`src/rtl/pipeline_hazard_controller_if.sv`:
```
// Hazard-controller bus: ID/EX/WB status from the pipeline, stall/flush controls back.
interface pipeline_hazard_controller_if;
  logic        id_valid;
  logic        id_regWrite;
  logic        id_jumpMem;
  logic        id_useRs1;
  logic        id_useRs2;
  logic [5:0]  id_rs1;
  logic [5:0]  id_rs2;
  logic [5:0]  id_rd;
  logic        ex_redirect;
  logic        wb_redirect;
  logic        wb_regWrite;
  logic [5:0]  wb_rd;
  logic        pc_write;
  logic        ifid_write;
  logic        ifid_flush;
  logic        idex_bubble;
  logic        issue;
  logic [1:0]  state;
  logic [15:0] stall_cycles;

  // Pipeline side: drives status, consumes controls.
  modport master (
    output id_valid, id_regWrite, id_jumpMem, id_useRs1, id_useRs2,
           id_rs1, id_rs2, id_rd, ex_redirect, wb_redirect, wb_regWrite, wb_rd,
    input  pc_write, ifid_write, ifid_flush, idex_bubble, issue, state, stall_cycles
  );

  // Controller side.
  modport slave (
    input  id_valid, id_regWrite, id_jumpMem, id_useRs1, id_useRs2,
           id_rs1, id_rs2, id_rd, ex_redirect, wb_redirect, wb_regWrite, wb_rd,
    output pc_write, ifid_write, ifid_flush, idex_bubble, issue, state, stall_cycles
  );
endinterface

```
`src/rtl/pipeline_hazard_controller.sv`:
```
// Pipeline hazard controller: per-register pending-write scoreboard, stall on
// RAW hazards, flush on redirects, and a wait state behind jumpMem until WB.
module pipeline_hazard_controller (
  input  logic                          clock,
  input  logic                          reset_n,
  pipeline_hazard_controller_if.slave   hz
);

  typedef enum logic [1:0] {RUN = 2'd0, STALL = 2'd1, JWAIT = 2'd2, FLUSH = 2'd3} state_e;

  state_e            state_q, state_d;
  logic [63:0][1:0]  cnt_q, cnt_d;
  logic [15:0]       stall_cycles_q, stall_cycles_d;

  logic hazard;
  logic pc_write, ifid_write, ifid_flush, idex_bubble, issue;

  // No bypass: hazard looks only at registered counters, so a WB write clears
  // the pending count for ID starting the following cycle.
  assign hazard = (hz.id_useRs1 && (cnt_q[hz.id_rs1] != 2'd0)) ||
                  (hz.id_useRs2 && (cnt_q[hz.id_rs2] != 2'd0));

  // Next state and control outputs; priority wb_redirect > ex_redirect > hazard > issue.
  always_comb begin
    state_d     = state_q;
    pc_write    = 1'b1;
    ifid_write  = 1'b1;
    ifid_flush  = 1'b0;
    idex_bubble = 1'b1;
    issue       = 1'b0;
    case (state_q)
      RUN, STALL: begin
        if (hz.wb_redirect || hz.ex_redirect) begin
          ifid_flush = 1'b1;
          state_d    = FLUSH;
        end else if (hz.id_valid && hazard) begin
          pc_write   = 1'b0;
          ifid_write = 1'b0;
          state_d    = STALL;
        end else begin
          issue       = hz.id_valid;
          idex_bubble = ~hz.id_valid;
          state_d     = (hz.id_valid && hz.id_jumpMem) ? JWAIT : RUN;
        end
      end
      JWAIT: begin
        // Front end frozen until the jumpMem resolves in WB; EX redirects are stale here.
        pc_write   = 1'b0;
        ifid_write = 1'b0;
        if (hz.wb_redirect) begin
          pc_write   = 1'b1;
          ifid_write = 1'b1;
          ifid_flush = 1'b1;
          state_d    = FLUSH;
        end else if (hz.wb_regWrite) begin
          state_d = RUN;
        end
      end
      FLUSH: begin
        if (hz.wb_redirect) begin
          ifid_flush = 1'b1;
          state_d    = FLUSH;
        end else begin
          state_d = RUN;
        end
      end
      default: state_d = RUN;
    endcase
    // Outputs follow reset immediately, not at the next edge.
    if (!reset_n) begin
      pc_write    = 1'b1;
      ifid_write  = 1'b1;
      ifid_flush  = 1'b0;
      idex_bubble = 1'b1;
      issue       = 1'b0;
    end
  end

  // Scoreboard update: inc on issued writer, dec on WB write, cancel when both hit one reg.
  always_comb begin
    cnt_d = cnt_q;
    for (int i = 0; i < 64; i++) begin
      logic inc, dec;
      inc = issue && hz.id_regWrite && (hz.id_rd == 6'(i));
      dec = hz.wb_regWrite && (hz.wb_rd == 6'(i));
      if (inc && !dec && (cnt_q[i] != 2'd3))
        cnt_d[i] = cnt_q[i] + 2'd1;
      else if (dec && !inc && (cnt_q[i] != 2'd0))
        cnt_d[i] = cnt_q[i] - 2'd1;
    end
  end

  // Saturating count of cycles a valid ID instruction failed to advance.
  always_comb begin
    stall_cycles_d = stall_cycles_q;
    if (hz.id_valid && !issue && (stall_cycles_q != 16'hFFFF))
      stall_cycles_d = stall_cycles_q + 16'd1;
  end

  // State registers.
  always_ff @(posedge clock or negedge reset_n) begin
    if (!reset_n) begin
      state_q        <= RUN;
      cnt_q          <= '0;
      stall_cycles_q <= '0;
    end else begin
      state_q        <= state_d;
      cnt_q          <= cnt_d;
      stall_cycles_q <= stall_cycles_d;
    end
  end

  assign hz.pc_write     = pc_write;
  assign hz.ifid_write   = ifid_write;
  assign hz.ifid_flush   = ifid_flush;
  assign hz.idex_bubble  = idex_bubble;
  assign hz.issue        = issue;
  assign hz.state        = state_q;
  assign hz.stall_cycles = stall_cycles_q;

endmodule

```
`src/flat_wrapper.sv`:
```
// flat-port wrapper written by rule: the top's interface ports become plain ports
module pipeline_hazard_controller_flat 
  (clock, reset_n, hz_id_valid, hz_id_regWrite, hz_id_jumpMem, hz_id_useRs1, hz_id_useRs2, hz_id_rs1, hz_id_rs2, hz_id_rd, hz_ex_redirect, hz_wb_redirect, hz_wb_regWrite, hz_wb_rd, hz_pc_write, hz_ifid_write, hz_ifid_flush, hz_idex_bubble, hz_issue, hz_state, hz_stall_cycles);
  pipeline_hazard_controller_if hz_i ();
  input  logic clock;
  input  logic reset_n;
  input wire logic [$bits(hz_i.id_valid)-1:0] hz_id_valid;
  input wire logic [$bits(hz_i.id_regWrite)-1:0] hz_id_regWrite;
  input wire logic [$bits(hz_i.id_jumpMem)-1:0] hz_id_jumpMem;
  input wire logic [$bits(hz_i.id_useRs1)-1:0] hz_id_useRs1;
  input wire logic [$bits(hz_i.id_useRs2)-1:0] hz_id_useRs2;
  input wire logic [$bits(hz_i.id_rs1)-1:0] hz_id_rs1;
  input wire logic [$bits(hz_i.id_rs2)-1:0] hz_id_rs2;
  input wire logic [$bits(hz_i.id_rd)-1:0] hz_id_rd;
  input wire logic [$bits(hz_i.ex_redirect)-1:0] hz_ex_redirect;
  input wire logic [$bits(hz_i.wb_redirect)-1:0] hz_wb_redirect;
  input wire logic [$bits(hz_i.wb_regWrite)-1:0] hz_wb_regWrite;
  input wire logic [$bits(hz_i.wb_rd)-1:0] hz_wb_rd;
  output wire logic [$bits(hz_i.pc_write)-1:0] hz_pc_write;
  output wire logic [$bits(hz_i.ifid_write)-1:0] hz_ifid_write;
  output wire logic [$bits(hz_i.ifid_flush)-1:0] hz_ifid_flush;
  output wire logic [$bits(hz_i.idex_bubble)-1:0] hz_idex_bubble;
  output wire logic [$bits(hz_i.issue)-1:0] hz_issue;
  output wire logic [$bits(hz_i.state)-1:0] hz_state;
  output wire logic [$bits(hz_i.stall_cycles)-1:0] hz_stall_cycles;
  assign hz_i.id_valid = hz_id_valid;
  assign hz_i.id_regWrite = hz_id_regWrite;
  assign hz_i.id_jumpMem = hz_id_jumpMem;
  assign hz_i.id_useRs1 = hz_id_useRs1;
  assign hz_i.id_useRs2 = hz_id_useRs2;
  assign hz_i.id_rs1 = hz_id_rs1;
  assign hz_i.id_rs2 = hz_id_rs2;
  assign hz_i.id_rd = hz_id_rd;
  assign hz_i.ex_redirect = hz_ex_redirect;
  assign hz_i.wb_redirect = hz_wb_redirect;
  assign hz_i.wb_regWrite = hz_wb_regWrite;
  assign hz_i.wb_rd = hz_wb_rd;
  assign hz_pc_write = hz_i.pc_write;
  assign hz_ifid_write = hz_i.ifid_write;
  assign hz_ifid_flush = hz_i.ifid_flush;
  assign hz_idex_bubble = hz_i.idex_bubble;
  assign hz_issue = hz_i.issue;
  assign hz_state = hz_i.state;
  assign hz_stall_cycles = hz_i.stall_cycles;
  pipeline_hazard_controller u_core (.clock(clock), .reset_n(reset_n), .hz(hz_i));
endmodule
```
`config.mk`:
```
export PLATFORM = ihp-sg13g2
export DESIGN_NAME = pipeline_hazard_controller_flat
export DESIGN_NICKNAME = d
export VERILOG_FILES = /design/src/rtl/pipeline_hazard_controller_if.sv /design/src/rtl/pipeline_hazard_controller.sv /design/src/flat_wrapper.sv
export SDC_FILE = /design/constraint.sdc
export NUM_CORES = 1
export LEC_CHECK = 0
export ABC_AREA = 1
export BUFFER_PORTS_ARGS = -buffer_cell sg13g2_buf_2
export CORE_ASPECT_RATIO = 0.7
export CORE_UTILIZATION = 50
export CTS_CLUSTER_SIZE = 4
export DETAILED_ROUTE_END_ITERATION = 8
export GPL_TIMING_DRIVEN = 0
export PLACE_DENSITY = 0.71
export SLEW_MARGIN = 10
export SYNTH_ARGS = -nofsm -noshare
export SYNTH_HDL_FRONTEND = slang
export SYNTH_SLANG_ARGS = --single-unit
```
`constraint.sdc`:
```
create_clock -name clock -period 1.8 [get_ports clock]
set_input_delay 0.36 -clock clock [delete_from_list [all_inputs] [get_ports clock]]
set_output_delay 0.36 -clock clock [all_outputs]
set_load 0.02 [all_outputs]
```
==> results <==
- The run finished, with violations left.
- The checks that failed: fanout limit, setup timing.
- After clock tree synthesis, the clock-pin slew on the worst setup and hold paths is approximately 30 ps.
- The proportion of power drawn by flip-flops and latches is between 40% and 50%.
- The maximum buffer depth of the clock tree is 3.
- The later pin in the worst-skew pair is clocked with a latency of 380 ps.
- The Metal3 wire length is around 25,000 um.
- IR analysis of the VDD net gives a maximum drop of around 22,000 uV.
- The reported leakage power is slightly below 1000 nW.
- The startpoint identified for the worst register-to-register timing path is u_core.cnt_q[48]$_DFFE_PN0P_.
- In this run the register-to-register setup slack is -500 ps.
- The worst hold margin is between 200 and 250 ps.
- The path class of the lowest-slack min-delay path is in -> reg.
- The via count of the first global-routing pass was about 11,000.
- The number of clock buffers added by TritonCTS is between 40 and 50.
- The worst setup path is launched from a flop.
- The cell type contributing the most total cell area after synthesis is sg13g2_dfrbpq_1.
- The length of routed wiring on Metal2 is 25,700 um.
- The maximum net fanout on the critical path is 4.
- Once detail routing completed, the nets flagged for antenna violations numbered 0.
- Counting every sink on the clock net gives between 100 and 150.
- Summing all placed instances gives a cell area of slightly below 0.02 mm2.
- The category of the most critical setup path is reg -> reg.
- The routed layout has roughly 12,000 vias.
- The power share of the clock group is between 30 and 40%.
- Counting instances in the post-synthesis netlist gives the leading cell types as 291 x sg13g2_inv_1, 224 x sg13g2_nand2_1, 220 x sg13g2_nor2_1, 161 x sg13g2_nand3_1, 157 x sg13g2_o21ai_1.
- The first global-routing pass estimated about 83,000 um of wire.
- Dividing the detail-routed wire length by the instance count gives about 31 um.
- For this design the ratio of total power to cell area is around 420 mW/mm2.
- Among all flip-flop cells after synthesis, the most frequent one is sg13g2_dfrbpq_1.
- Yosys attributes the largest share of cell area to sg13g2_dfrbpq_1 38%, sg13g2_nand2_1 8.7%, sg13g2_nor2_1 8.5%.
- Summed over all nets, the half-perimeter wirelength after detailed placement is 39,700 um.
- The fraction of final layout cells with drive strength greater than 1 is between 20% and 30%.
- The H-tree level count is 5.
- 57 I/O pins were placed.
- In this run the horizontal extent of the chip is 266 um.
- The number of nets produced by synthesis is roughly 1,600.
- The placer's final routability congestion estimate is between 0.4 and 0.5.
- The analysis attributes to net switching a power of about 2.3 mW.
- Wire segments on Metal4 add up to approximately 6500 um in the final route.
- Cells fill 66.8% of the core in the end.
- The floorplan step defined a core boundary enclosing 0.0366 mm2.
- Combinational logic is responsible for 14.9% of the overall power.
- On the final layout, the worst clock skew is 11.6 ps.
- For this run, the number of Yosys warnings is 1.
- Input and output buffers added on the ports amount to 52.
- In the global route stage, overall resource usage came out at 13.9%.
- By instance count, the leading cell after synthesis is sg13g2_inv_1.
- The termination of the worst setup path is u_core.hz.state[0]$_DFFE_PN0P_.
- The count of pins over their slew limit is 0.
- At the pin with the least slew margin, the transition time is between 400 and 500 ps.
- For the finished layout, the period the worst path requires is about 2300 ps.
- The number of search-and-repair iterations in the first detailed-routing pass is 5.
- The synthesized area divided by synthesized cell count is approximately 12 um2.
- The max-slew headroom at the worst pin is 80.6%.
- The DRC violation total after the first TritonRoute iteration is around 1,300.
- The overall die area is between 0.05 and 0.06 mm2.
- The highest layer used for signal routing is Metal5.
- Before CTS, the worst setup slack after placement is -1770 ps.
- Dividing the final minimum period by the clock period gives 128%.
- For this floorplan the total number of well-tap instances is 0.
- Compared with the post-synthesis result, the final layout area differs by 30.8%.
- For the worst setup path, the data arrival time is ~2600 ps.
- Wires add up to 58,200 um.
- The clock root buffer is sg13g2_buf_8.
- The distinct cell type count of the synthesized netlist is 32.
- The area fraction of the dominant cell type after synthesis is between 30% and 40%.
- The total overflow left after global routing is 0.
- Of the total power, the share spent switching nets is between 20 and 25%.
- The total count of hold-check failures in the final report is 0.
- The detailed-route vias per instance is approximately 6.6.
- The required time at the worst-slack endpoint is 2050 ps.
- The endpoint identified for the worst register-to-register timing path is u_core.hz.state[0]$_DFFE_PN0P_.
- The initial antenna violation count is 0.
- TritonCTS built the clock tree.
- The die height is 197 um.
- The placement row count is 42.
- Setup repair after global routing could not meet its margin everywhere.
- The most critical setup path has its startpoint at u_core.cnt_q[48]$_DFFE_PN0P_.
- The max-cap violation count is 0.
- The worst setup path is captured at a flop.
- Setup violations remaining at the end of the flow were counted as 150.
- The initial utilization of the core area, before any placement, comes to between 50% and 60%.
- Counting every instance in the synthesized netlist gives 1,533.
- The synthesized design contains between 100 and 150 register bits.
- The maximum achievable frequency is around 430 MHz.
- The total non-filler cell area in the finished layout is 0.0244 mm2.
- For this run, design rule violations remaining after detail routing come to 0.
- The repair_antennas step left the layout with diodes totalling 0.
- The number of cells on the worst reg-to-reg path is 25.
- The portion of the post-synthesis area used by sequential elements is between 30% and 40%.
- The internal power of the cells is ~8 mW.
- After layout, the worst setup slack is -501 ps.
- The count of nets after finishing is approximately 1,900.
- Entering global routing, the biggest net connects 17 pins.
- In this run the cell area of the synthesized design comes to 0.0187 mm2.
- The number of buffers added to fix hold violations after cts is 0.
- The number of max-fanout violations in the final report is 1.
-- how the worst min path moves through the flow --
| stage | from | to | slack, ps | cells past startpoint |
|---|---|---|---|---|
| after detailed placement | u_core.hz.stall_cycles[13]$_DFFE_PN0P_ | u_core.hz.stall_cycles[13]$_DFFE_PN0P_ | 280 | 1 |
| after floorplan | u_core.cnt_q[33]$_DFFE_PN0P_ | u_core.cnt_q[33]$_DFFE_PN0P_ | 290 | 2 |
| after CTS | hz_id_jumpMem | u_core.hz.state[1]$_DFFE_PN0P_ | 180 | 3 |
| after global placement | u_core.hz.stall_cycles[14]$_DFFE_PN0P_ | u_core.hz.stall_cycles[14]$_DFFE_PN0P_ | 280 | 1 |
| final | hz_id_jumpMem | u_core.hz.state[1]$_DFFE_PN0P_ | 200 | 3 |
| after global routing | hz_id_jumpMem | u_core.hz.state[1]$_DFFE_PN0P_ | 170 | 3 |
-- area by class of cell --
cell class                 count  area, um2
buffer                        34        918
fill                        1737      12100
sequential                   146       7230
timing repair buffer         262       3370
clock inverter                14       76.2
clock buffer                  49       1500
inverter                     302       1810
multi-input combinational   1050       9530
-- through the flow --
step / power (mW) / setup TNS [ps] / cells
floorplan: 5.56 / 0 / 1533
global placement: 5.95 / -303350 / 1585
detailed placement: 6.00 / -210170 / 1645
CTS: 10.1 / -11470 / 1830
global route: 10.6 / -65470 / 1857
finish: 10.3 / -57360 / 1857
-- cells in the final DEF (no fill, tap or decap), drive strengths merged, types with 3 or more instances in the layout --
cell type and count:
nand2b 6, nor3 14, nor2b 20, nand3b 8, a21oi 131, nand3 161, inv 316, dfrbpq 146
xnor2 12, nand4 3, nor2 237, o21ai 157, buf 345, a22oi 57, nand2 239
-- routing by layer --
metal | up-vias | track usage, %
Metal1 | 5701 | -
Metal2 | 5600 | 31.6
Metal3 | 979 | 22.9
Metal4 | 64 | 1.08
Metal5 | - | 0.706
-- sequential cells by signal (all words and copies together), names as in the netlist --
signal and flops:
u_core.cnt_q 128, u_core.hz.stall_cycles 16, u_core.hz.state 2
-- critical path, stage by stage (launching register included) --
cell and delay [ps]:
sg13g2_dfrbpq_2 220, sg13g2_o21ai_1 180, sg13g2_nand3_1 160, sg13g2_nand2_1 70, sg13g2_nand2_1 70, sg13g2_nand2_2 50
sg13g2_nand2_1 60, sg13g2_nand3_1 50, sg13g2_nand3_1 80, sg13g2_nand3_1 100, sg13g2_nand2_2 80, sg13g2_nand2_2 50
sg13g2_buf_1 80, sg13g2_buf_1 80, sg13g2_buf_1 70, sg13g2_buf_1 70, sg13g2_buf_1 70, sg13g2_buf_2 70
sg13g2_buf_1 60, sg13g2_buf_1 70, sg13g2_buf_1 80, sg13g2_buf_1 70, sg13g2_buf_1 70, sg13g2_buf_1 70
sg13g2_buf_1 90, sg13g2_nand2_2 70
-- power by group through the flow --
stage | clock (mW) | combinational, mW | sequential (mW)
3_5_place_dp | 0 | 1.13 | 4.87
4_1_cts | 3.90 | 1.41 | 4.84
6_report | 3.93 | 1.54 | 4.86
5_1_grt | 4.07 | 1.65 | 4.88
3_3_place_gp | 0 | 1.07 | 4.88
2_1_floorplan | 0 | 0.673 | 4.89
-- cell families after synthesis --
kind of cell	share of synthesized area, %
buffers and inverters	13.3
AOI/OAI and AO/OA	17.5
DFF	38.3
xor gates and xnor gates	1.01
and+or+nand+nor	29.9
-- what timing repair did --
item,CTS,global route
resized for setup,284,85
setup buffers,125,46
pin swaps,59,61
setup endpoints to repair,150,151
No activity file was read; power rests on OpenSTA's default activity.
